### src/rtl/issue_pkg.sv
// Shared issue-buffer definitions: geometry and the {pc,tag} entry record.
`ifndef XLEN
`define XLEN 32
`endif

package issue_pkg;
  localparam int ISSUE_DEPTH = 16;
  localparam int ISSUE_TAG_W = 6;
  localparam int ISSUE_CNT_W = $clog2(ISSUE_DEPTH + 1);

  typedef struct packed {
    logic [`XLEN-1:0]       pc;
    logic [ISSUE_TAG_W-1:0] tag;
  } issue_entry_t;
endpackage

### src/rtl/issue_req_buf_free_slot_enc.sv
// Lowest-index free-slot finder: one-hot of the first clear bit in 'used'.
module free_slot_enc #(
  parameter int DEPTH = 16
) (
  input  logic [DEPTH-1:0] used,
  output logic [DEPTH-1:0] free_oh,
  output logic             any_free
);
  always_comb begin
    free_oh = '0;
    for (int i = 0; i < DEPTH; i++)
      if (!used[i] && free_oh == '0) free_oh[i] = 1'b1;
  end

  assign any_free = ~&used;
endmodule

### src/rtl/issue_req_buf.sv
// Requester-side buffer for the PC-ordered selector: entry array, registered
// output slot with valid/ready, and occupancy counter.
module issue_req_buf
  import issue_pkg::*;
#(
  parameter int DEPTH = ISSUE_DEPTH,
  parameter int TAG_W = ISSUE_TAG_W,
  parameter int CNT_W = $clog2(DEPTH + 1)
) (
  input  logic                        clock,
  input  logic                        reset,
  input  logic                        squash,
  input  logic                        in_valid,
  output logic                        in_ready,
  input  logic [`XLEN-1:0]            in_pc,
  input  logic [TAG_W-1:0]            in_tag,
  output logic [DEPTH-1:0]            sel_req,
  output logic [DEPTH-1:0][`XLEN-1:0] sel_pc,
  output logic                        sel_en,
  input  logic [DEPTH-1:0]            sel_gnt,
  output logic                        out_valid,
  input  logic                        out_ready,
  output logic [`XLEN-1:0]            out_pc,
  output logic [TAG_W-1:0]            out_tag,
  output logic [CNT_W-1:0]            count
);
  logic [DEPTH-1:0] valid;
  issue_entry_t     ent [DEPTH];
  logic [DEPTH-1:0] alloc_oh, gnt_v;
  logic             any_free, in_fire, gnt_fire;
  issue_entry_t     gnt_ent;

  free_slot_enc #(.DEPTH(DEPTH)) u_free (
    .used    (valid),
    .free_oh (alloc_oh),
    .any_free(any_free)
  );

  // in_ready is purely occupancy-based; a slot freed by this cycle's grant
  // is not reusable until the next cycle.
  assign in_ready = reset & ~squash & (count != CNT_W'(DEPTH));
  assign in_fire  = in_valid & in_ready & any_free;
  assign sel_en   = ~out_valid | out_ready;
  assign sel_req  = valid;
  assign gnt_v    = sel_gnt & valid;
  assign gnt_fire = sel_en & (|gnt_v) & ~squash;

  always_comb begin
    gnt_ent = '0;
    for (int i = 0; i < DEPTH; i++) begin
      sel_pc[i] = valid[i] ? ent[i].pc : '0;
      if (gnt_v[i]) gnt_ent = gnt_ent | ent[i];
    end
  end

  always_ff @(posedge clock) begin
    if (!reset) begin
      valid     <= '0;
      out_valid <= 1'b0;
      out_pc    <= '0;
      out_tag   <= '0;
      count     <= '0;
      for (int i = 0; i < DEPTH; i++) ent[i] <= '0;
    end else if (squash) begin
      valid     <= '0;
      out_valid <= 1'b0;
      count     <= '0;
    end else begin
      // Alloc targets a currently-free slot and grant a currently-valid one,
      // so the two never touch the same entry.
      for (int i = 0; i < DEPTH; i++) begin
        if (gnt_fire && gnt_v[i]) valid[i] <= 1'b0;
        if (in_fire && alloc_oh[i]) begin
          valid[i] <= 1'b1;
          ent[i]   <= '{pc: in_pc, tag: in_tag};
        end
      end
      if (gnt_fire) begin
        out_valid <= 1'b1;
        out_pc    <= gnt_ent.pc;
        out_tag   <= gnt_ent.tag;
      end else if (out_ready) begin
        out_valid <= 1'b0;
      end
      count <= count + CNT_W'(in_fire) - CNT_W'(gnt_fire);
    end
  end

  a_gnt_onehot: assert property (@(posedge clock) disable iff (!reset) $onehot0(sel_gnt));
endmodule

### config.mk
export PLATFORM = asap7
export DESIGN_NAME = issue_req_buf
export DESIGN_NICKNAME = d
export VERILOG_FILES = /design/src/rtl/issue_pkg.sv /design/src/rtl/issue_req_buf_free_slot_enc.sv /design/src/rtl/issue_req_buf.sv
export SDC_FILE = /design/constraint.sdc
export NUM_CORES = 1
export LEC_CHECK = 0
export BUFFER_PORTS_ARGS = -buffer_cell BUFx2_ASAP7_75t_R
export CORE_ASPECT_RATIO = 0.8
export CORE_MARGIN = 1
export CORE_UTILIZATION = 55
export CORNER = WC
export CTS_BUF_LIST = BUFx4_ASAP7_75t_R BUFx8_ASAP7_75t_R
export DETAILED_ROUTE_END_ITERATION = 8
export HOLD_SLACK_MARGIN = 8.0
export PLACE_DENSITY = 0.89
export SETUP_SLACK_MARGIN = 30.0
export SKIP_CTS_REPAIR_TIMING = 1
export SLEW_MARGIN = 15
export SYNTH_ARGS = -nofsm -noshare
export SYNTH_HDL_FRONTEND = slang
export SYNTH_SLANG_ARGS = --single-unit
### constraint.sdc
# times in ps, capacitances in fF
create_clock -name clock -period 742 [get_ports clock]
set_input_delay 37.1 -clock clock [delete_from_list [all_inputs] [get_ports clock]]
set_output_delay 37.1 -clock clock [all_outputs]
set_load 2 [all_outputs]
### asap7_excerpts/config.mk
# Excerpt of asap7/config.mk
# A value set with ?= is a default, which the design's own settings replace.
export DONT_USE_CELLS          = *x1p*_ASAP7* *xp*_ASAP7*
export DONT_USE_CELLS          += SDF* ICG*
export IO_PLACER_H             ?= M4
export IO_PLACER_V             ?= M5
export MIN_ROUTING_LAYER       ?= M2
export MIN_CLK_ROUTING_LAYER   ?= M4
export MAX_ROUTING_LAYER       ?= M7
### asap7_excerpts/tech.lef
# Excerpt of asap7/lef/asap7_tech_1x_201209.lef
LAYER M1
  TYPE ROUTING ;
  DIRECTION VERTICAL ;
  PITCH 0.036 ;
  WIDTH 0.018 ;
END M1
LAYER M2
  TYPE ROUTING ;
  DIRECTION HORIZONTAL ;
  WIDTH 0.018 ;
  PITCH 0.045 0.036 ;
END M2
LAYER M3
  TYPE ROUTING ;
  DIRECTION VERTICAL ;
  PITCH 0.036 ;
  WIDTH 0.018 ;
END M3
LAYER M4
  TYPE ROUTING ;
  DIRECTION HORIZONTAL ;
  PITCH 0.048 ;
  WIDTH 0.024 ;
END M4
LAYER M5
  TYPE ROUTING ;
  DIRECTION VERTICAL ;
  PITCH 0.048 ;
  WIDTH 0.024 ;
END M5
LAYER M6
  TYPE ROUTING ;
  DIRECTION HORIZONTAL ;
  PITCH 0.064 ;
  WIDTH 0.032 ;
END M6
LAYER M7
  TYPE ROUTING ;
  DIRECTION VERTICAL ;
  PITCH 0.064 ;
  WIDTH 0.032 ;
  TYPE ROUTING ;
  DIRECTION VERTICAL ;
END M7
# Excerpt of asap7/lef/asap7sc7p5t_28_R_1x_220121a.lef
SITE asap7sc7p5t
  CLASS CORE ;
  SIZE 0.054 BY 0.270 ;
END asap7sc7p5t
### asap7_excerpts/setRC.tcl
# Excerpt of asap7/setRC.tcl
# Resistance in kohm and capacitance in fF, per um of wire. Final timing uses extracted values instead.
set_layer_rc -layer M2 -resistance 4.62311E-02 -capacitance 1.84542E-01
set_layer_rc -layer M3 -resistance 3.63251E-02 -capacitance 1.53955E-01
set_layer_rc -layer M4 -resistance 2.03083E-02 -capacitance 1.89434E-01
set_layer_rc -layer M5 -resistance 1.93005E-02 -capacitance 1.71593E-01
set_layer_rc -layer M6 -resistance 1.18619E-02 -capacitance 1.76146E-01
set_layer_rc -layer M7 -resistance 1.25311E-02 -capacitance 1.47030E-01
set_wire_rc -signal -resistance 3.23151E-02 -capacitance 1.73323E-01
set_wire_rc -clock -resistance 5.13971E-02 -capacitance 1.44549E-01
### asap7_excerpts/cells.lib
/* Parts of the Liberty data used for synthesis and timing (excerpt, values as in the source).
   Cells: for some kinds of gate, the type with the most total area after synthesis. Some cells of
   the worst setup path after synthesis are included. Some of that path's arcs have their delay
   table, in full. Further tables are examples, with their first few index points only. Units and
   nominal conditions, the same in each file, are given once. Other cells, attributes and tables are
   omitted. */
/* asap7/lib/NLDM/asap7sc7p5t_AO_RVT_SS_nldm_211120.lib.gz */
library (asap7sc7p5t_AO_RVT_SS_nldm_211120) {
  delay_model : table_lookup;
  capacitive_load_unit (1,ff);
  leakage_power_unit : "1pW";
  time_unit : "1ps";
  voltage_unit : "1V";
  nom_temperature : 100;
  nom_voltage : 0.63;
  operating_conditions (PVT_0P63V_100C) {
    process : 1;
    temperature : 100;
    voltage : 0.63;
  }
  cell (AO21x1_ASAP7_75t_R) {
    area : 0.08748;
    leakage_power () {
      value : 1595.57;
    }
    pin (Y) {
      direction : output;
      function : "(A1 * A2) + (B)";
    }
    pin (A1) {
      direction : input;
      capacitance : 0.514506;
    }
    pin (A2) {
      direction : input;
      capacitance : 0.528252;
    }
    pin (B) {
      direction : input;
      capacitance : 0.529141;
    }
  }
}
/* asap7/lib/NLDM/asap7sc7p5t_INVBUF_RVT_SS_nldm_220122.lib.gz */
library (asap7sc7p5t_INVBUF_RVT_SS_nldm_211120) {
  lu_table_template (delay_template_7x7_x1) {
    variable_1 : input_net_transition;
    variable_2 : total_output_net_capacitance;
  }
  cell (INVx1_ASAP7_75t_R) {
    area : 0.04374;
    pin (Y) {
      direction : output;
      function : "!A";
      timing () {
        related_pin : "A";
        timing_sense : negative_unate;
        timing_type : combinational;
        cell_rise (delay_template_7x7_x1) {
          index_1 ("5, 10, 20, 40, 80, 160, 320");
          index_2 ("0.72, 1.44, 2.88, 5.76, 11.52, 23.04, 46.08");
          values ( \
            "9.93603, 14.6233, 23.8787, 42.3144, 79.1168, 152.711, 299.817", \
            "11.7055, 16.4251, 25.6911, 44.1006, 80.8881, 154.471, 301.598", \
            "15.21, 20.0288, 29.3156, 47.7034, 84.4857, 158.116, 305.027", \
            "20.1677, 26.8262, 36.9058, 55.3468, 92.0173, 165.379, 312.396", \
            "26.7299, 36.0015, 49.924, 70.5385, 107.323, 180.453, 327.172", \
            "35.0102, 47.861, 67.3146, 96.2208, 137.845, 211.234, 357.597", \
            "45.5214, 63.2034, 89.6068, 130.32, 188.379, 272.288, 419.513" \
          );
        }
      }
    }
    pin (A) {
      direction : input;
      capacitance : 0.578766;
    }
  }
}
/* asap7/lib/NLDM/asap7sc7p5t_OA_RVT_SS_nldm_211120.lib.gz */
library (asap7sc7p5t_OA_RVT_SS_nldm_211120) {
  lu_table_template (delay_template_7x7_x1) {
    variable_1 : input_net_transition;
    variable_2 : total_output_net_capacitance;
  }
  cell (OA211x2_ASAP7_75t_R) {
    area : 0.11664;
    pin (Y) {
      direction : output;
      function : "(A1 * B * C) + (A2 * B * C)";
      timing () {
        related_pin : "A2";
        timing_sense : positive_unate;
        timing_type : combinational;
        cell_fall (delay_template_7x7_x1) {
          index_1 ("5, 10, 20, 40, 80, 160, 320");
          index_2 ("1.44, 2.88, 5.76, 11.52, 23.04, 46.08, 92.16");
          values ( \
            "48.666, 54.7872, 64.5092, 80.645, 109.886, 166.202, 278.06", \
            "50.0065, 56.1222, 65.7965, 82.0525, 111.264, 167.607, 279.45", \
            "52.4528, 58.554, 68.2722, 84.5117, 113.744, 170.089, 281.951", \
            "58.2497, 64.3504, 74.0541, 90.2688, 119.549, 175.933, 287.756", \
            "70.5449, 76.6304, 86.3603, 102.518, 131.786, 188.052, 299.871", \
            "88.66, 95.2225, 105.325, 122.179, 151.641, 207.836, 319.654", \
            "113.472, 120.685, 131.54, 148.657, 179.026, 235.326, 346.927" \
          );
        }
      }
    }
    pin (A1) {
      direction : input;
      capacitance : 0.452518;
    }
    pin (A2) {
      direction : input;
      capacitance : 0.481403;
    }
    pin (B) {
      direction : input;
      capacitance : 0.364942;
    }
    pin (C) {
      direction : input;
      capacitance : 0.375156;
    }
  }
}
/* asap7/lib/NLDM/asap7sc7p5t_SEQ_RVT_SS_nldm_220123.lib */
library (asap7sc7p5t_SEQ_RVT_SS_nldm_220123) {
  power_lut_template (passive_power_template_7x1) {
    variable_1 : input_transition_time;
  }
  cell (DFFHQNx1_ASAP7_75t_R) {
    area : 0.2916;
    leakage_power () {
      value : 3148.24;
    }
    pin (QN) {
      direction : output;
      function : "IQN";
    }
    pin (CLK) {
      direction : input;
      capacitance : 0.446638;
      internal_power () {
        when : "(!D * !QN)";
        fall_power (passive_power_template_7x1) {
          index_1 ("5, 10, 20");
          values ( \
            "0.451302, 0.449199, 0.445102" \
          );
        }
      }
    }
    pin (D) {
      direction : input;
      capacitance : 0.524726;
    }
    ff (IQN,IQNN) {
      clocked_on : "CLK";
      next_state : "!D";
    }
  }
}
/* asap7/lib/NLDM/asap7sc7p5t_SIMPLE_RVT_SS_nldm_211120.lib.gz */
library (asap7sc7p5t_SIMPLE_RVT_SS_nldm_211120) {
  lu_table_template (delay_template_7x7_x1) {
    variable_1 : input_net_transition;
    variable_2 : total_output_net_capacitance;
  }
  cell (AND3x1_ASAP7_75t_R) {
    area : 0.08748;
    leakage_power () {
      value : 1507.8;
    }
    pin (Y) {
      direction : output;
      function : "(A * B * C)";
    }
    pin (A) {
      direction : input;
      capacitance : 0.548668;
    }
    pin (B) {
      direction : input;
      capacitance : 0.511133;
    }
    pin (C) {
      direction : input;
      capacitance : 0.510343;
    }
  }
  cell (OR4x1_ASAP7_75t_R) {
    area : 0.10206;
    pin (Y) {
      direction : output;
      function : "(A) + (B) + (C) + (D)";
      timing () {
        related_pin : "B";
        timing_sense : positive_unate;
        timing_type : combinational;
        cell_fall (delay_template_7x7_x1) {
          index_1 ("5, 10, 20, 40, 80, 160, 320");
          index_2 ("0.72, 1.44, 2.88, 5.76, 11.52, 23.04, 46.08");
          values ( \
            "53.5933, 59.8954, 70.001, 86.7188, 116.28, 172.637, 284.142", \
            "54.46, 60.7786, 70.8689, 87.5914, 117.189, 173.514, 285.011", \
            "56.2461, 62.5703, 72.6589, 89.3761, 118.943, 175.312, 286.807", \
            "60.2463, 66.5584, 76.6712, 93.4106, 122.963, 179.326, 290.829", \
            "68.0551, 74.5163, 84.7357, 101.497, 131.176, 187.468, 298.966", \
            "79.5323, 86.1476, 96.8014, 114.194, 144.554, 201.183, 312.567", \
            "98.5122, 105.698, 116.668, 134.674, 165.344, 222.549, 334.694" \
          );
        }
      }
    }
    pin (A) {
      direction : input;
      capacitance : 0.553988;
    }
    pin (B) {
      direction : input;
      capacitance : 0.50988;
    }
    pin (C) {
      direction : input;
      capacitance : 0.505853;
    }
    pin (D) {
      direction : input;
      capacitance : 0.524946;
    }
  }
}
== Use of the excerpt's cells after synthesis ==
{| class="wikitable"
|+ Cells by type
! cell type !! number !! area (um^2)
|-
| DFFHQNx1 || 668 || 194.789
|-
| AO21x1 || 529 || 46.277
|-
| AND3x1 || 522 || 45.665
|-
| INVx1 || 581 || 25.413
|-
| OA211x2 || 136 || 15.863
|-
| OR4x1 || 84 || 8.573
|-
| types not in the excerpt (25) || 1634 || 155.044
|-
| all cells || 4154 || 491.623
|}

== Cell delays on the worst setup path before layout ==
Ideal clock, no wire load.

* Path type: register -> register
* Clock arrival at the launching flip-flop: 0.0 ps

{| class="wikitable"
|+ Arcs
! cell type !! timing arc !! transitions !! input slew (ps) !! fanout !! load (fF) !! cell delay (ps)
|-
| DFFHQNx1 || CLK to QN || rise to fall || 0.0 || 1 || 0.95 || 69.8
|-
| BUFx4f || A to Y || fall to fall || 33.6 || 10 || 6.00 || 41.1
|-
| OR4x1 || B to Y || fall to fall || 22.5 || 3 || 1.52 || 63.6
|-
| OR5x1 || C to Y || fall to fall || 31.1 || 2 || 0.99 || 74.7
|-
| OA211x2 || A2 to Y || fall to fall || 29.2 || 5 || 4.04 || 65.1
|-
| INVx1 || A to Y || fall to rise || 37.5 || 5 || 2.72 || 34.8
|-
| XNOR2x2 || B to Y || rise to fall || 46.6 || 2 || 1.73 || 63.8
|-
| NOR2x1 || B to Y || fall to rise || 20.4 || 1 || 1.84 || 24.0
|-
| FAx1 || B to CON || rise to fall || 37.4 || 3 || 2.22 || 46.7
|-
| OR4x1 || D to Y || fall to fall || 69.8 || 1 || 0.53 || 65.2
|-
| OA21x2 || B to Y || fall to fall || 21.6 || 1 || 0.77 || 28.9
|-
| XNOR2x2 || B to Y || fall to rise || 14.6 || 1 || 0.49 || 41.7
|-
| AND2x2 || B to Y || rise to rise || 13.9 || 1 || 0.52 || 27.3
|}

* Data arrival time: 646.7 ps
* Required time: 713.9 ps
* Path slack: 67.3 ps

==> run_results.csv <==
group,metric,value,unit
synthesis,yosysTopAreaCellShare,39.6,%
worst_setup_path,rr_worst_depth,12,
detailed_routing,drtIter0Drc,1788,
sta,drv_slew,0,
sta,finalSetupTns,0,ps
synthesis,yosysMostFrequentCell,"DFFHQNx1",
sta,hold_slack,9.72,ps
clock_network,cts_buffer_depth,3,
worst_setup_path,arrival,820,ps
sta,rsz0062_at_grt,"no",
sta,worst_slew_pin_slew,282,ps
detailed_routing,dr.pass1.iters,6,
worst_setup_path,r2r_setup_slack,35,ps
clock_network,clk_pin_slew,23,ps
detailed_routing,m2Wirelength,4900,um
worst_setup_path,critPathCaptureType,"register",
synthesis,syn_area,492,um^2
worst_setup_path,crit_top_cell,"XNOR2x2",
run,cap_viol_max_count,0,
final_layout,multi_input_area,231,um^2
clock_network,numCtsBuffers,79,
worst_setup_path,r2r_start,"sel_req[1]$_SDFFE_PP0P_",
power_and_ir_drop,vdd_drop_max,1.35,mV
worst_setup_path,r2r_end,"count[4]$_SDFF_PP0_",
place,dpl.hpwl,12700,um
synthesis,synthTopCellsByArea,"DFFHQNx1, AO21x1, AND3x1, NOR2x1, BUFx2",
final_layout,fill_cells,4266,
grt,grt_usage,21.7,%
final_layout,drive_above_1_share,31.6,%
die,start_util,55.7,%
clock_network,cts_tree,"done",
synthesis,syn_nets,4214,
worst_setup_path,crit_slowest_cell,"BUFx5",
detailed_routing,drt_wl_total,19900,um
worst_setup_path,crit_fanout,38,
die,rows,98,
synthesis,synth_xor_area_share,0.196,%
die,die_w,35.4,um
place,routabilityCongestion,0.644,
worst_setup_path,endpoint,"count[4]$_SDFF_PP0_",
worst_setup_path,cp.required,855,ps
synthesis,synth_compound_area_share,22.2,%
die,io_pins,633,
clock_network,root_buffer,"BUFx8",
clock_network,insertion_delay,141,ps
sta,fin_crit_sh,95.2,%
sta,timing.final.crit_period,707,ps
synthesis,yosysWarnings,1,
power_and_ir_drop,p_leak,7900,nW
detailed_routing,drc,0,
die,die_h,28.7,um
worst_setup_path,startpoint,"sel_req[1]$_SDFFE_PP0P_",
synthesis,synthFlopType,"DFFHQNx1",
synthesis,synthSimpleGateAreaFrac,24.5,%
power_and_ir_drop,power,1.64,mW
detailed_routing,wl_m4,5330,um
synthesis,synth_fa_ha_area_share,0.0415,%
sta,hold_viol,0,
sta,fmax,1.42,GHz
sta,final.setup_skew,13.8,ps
power_and_ir_drop,power.density,3010,mW/mm^2
detailed_routing,wl_per_cell,4.07,um
worst_setup_path,crit_chain,"BUFx5 -> INVx2 -> NAND2x1 -> AND4x1 -> AO31x2 -> XNOR2x2 -> NOR2x1 -> FAx1 -> OR4x1 -> OA21x2 -> XNOR2x2 -> AND2x2",
grt,grt_pass1_wl,26100,um
synthesis,yosys_register_bits,668,
synthesis,ys_seq_area_share,39.6,%
final_layout,syn_to_final_growth,11.3,%
place,port_buffers,632,
die,core-area,883,um^2
detailed_routing,ant_nets,0,
grt,grt-ovfl-total,0,
synthesis,syn_avg_cell_area,0.118,um^2
detailed_routing,num_vias,47100,
synthesis,async_reset_ff_share,0,%
final_layout,regArea,195,um^2
detailed_routing,wl_m3,8280,um
synthesis,synth_comb_area_leader,"simple AND/OR/NAND/NOR gates",
sta,setup_viol,0,
synthesis,synthTopCellsByCount,"DFFHQNx1, INVx1, AO21x1",
synthesis,ys_types,31,
synthesis,yosysTopAreaCell,"DFFHQNx1",
worst_setup_path,critPathMaxStageDelay,98,ps
die,design.die.area,0.00102,mm^2
clock_network,clock-sinks,668,
status,status,"finished clean",
synthesis,synth_cells,4154,
detailed_routing,vias_per_cell,9.66,
min_path,hold_path.class,"input port to register",
grt,grt_pass1_vias,38100,
worst_setup_path,startpoint_type,"register",
grt,grt_max_degree,119,
final_layout,n_antenna_cell,0,
worst_setup_path,critPathKind,"register to register",
clock_network,htreeDepth,3,
final_layout,fin_nets,4641,
sta,relSlewSlack,11.8,%
-- where the power goes --
group	internal (mW)	leakage, nW	total, mW	switching (mW)
Sequential	0.845	1690	0.850	0.00294
Clock	0.400	378	0.713	0.312
Combinational	0.0205	5830	0.0819	0.0555
-- worst min-delay path by stage --
stage,from,endpoint,slack [ps],depth (start not counted)
finish,in_pc[31],ent[1][189]$_DFFE_PP_,10,4
global placement,sel_gnt[15],sel_req[15]$_SDFFE_PP0P_,91,3
global route,in_pc[31],ent[1][189]$_DFFE_PP_,8,4
floorplan,sel_gnt[15],sel_req[15]$_SDFFE_PP0P_,60,2
detailed placement,sel_gnt[15],sel_req[15]$_SDFFE_PP0P_,93,3
CTS,sel_gnt[15],sel_req[15]$_SDFFE_PP0P_,-55,3
-- logic make-up (layout without fill, tap and decap cells) --
group | after synthesis | count (layout)
compound gates | 990 | 990
xor+xnor | 6 | 6
fa+ha+maj | 1 | 1
buf+inv | 1131 | 1608
flops | 668 | 668
simple gates | 1358 | 1358
-- placed cells by master (no fill, tap or decap), drive strengths merged --
| cell | count |
|---|---|
| BUF | 1016 |
| OAI22 | 91 |
| OA211 | 136 |
| NAND2 | 122 |
| FA | 1 |
| AO21 | 529 |
| AND4 | 8 |
| AO32 | 1 |
| DFFHQN | 668 |
| CKINVDC | 1 |
| OR2 | 3 |
| XNOR2 | 6 |
| OR4 | 84 |
| AOI22 | 3 |
| OR5 | 4 |
| AND3 | 522 |
| NOR2 | 519 |
| OA22 | 2 |
| NAND3 | 1 |
| AO31 | 1 |
| AOI21 | 16 |
| AND2 | 47 |
| OR3 | 46 |
| OA21 | 2 |
| AO33 | 209 |
| AND5 | 2 |
| INV | 591 |
-- through the flow --
step / std cells / instance area (um^2) / setup slack, ps / utilization (%)
final: 4877 / 547 / 35.3 / 62.0
after global routing: 4877 / 547 / 30.1 / 62.0
after CTS: 4745 / 537 / 24.7 / 60.9
after detailed placement: 4614 / 517 / 28.0 / 58.5
after global placement: 4614 / 517 / 38.6 / 58.5
after floorplan: 4154 / 492 / 67.3 / -
-- registers in the layout, indices dropped and copies added (netlist names) --
register   flops
ent          608
out_pc        32
sel_req       16
out_tag        6
count          5
out_valid      1
-- layer usage --
layer,global-route usage [%],vias up,share of wire (%)
M1,-,14900,-
M2,45.2,23000,25
M3,39.7,7623,42
M4,15.9,1541,27
M5,6.68,161,6.1
M6,0.0239,2,0.70
M7,0,-,0.010
-- area by class of cell --
type	count	share of cell area (%)
well taps	246	1.31
clock inverters	11	0.189
inverters	581	4.68
repair buffers	896	12.4
clock buffers	120	3.60
flip-flops and latches	668	35.7
multi-input cells	2355	42.2
-- critical path, delay by kind of cell, from the launching register on --
| family | cells | cell delay [ps] |
|---|---|---|
| compound gates | 2 | 74 |
| xor+xnor | 2 | 103 |
| fa+ha+maj | 1 | 53 |
| buf+inv | 2 | 132 |
| flops | 1 | 91 |
| simple gates | 5 | 218 |
(Power assumes the default switching activity.)
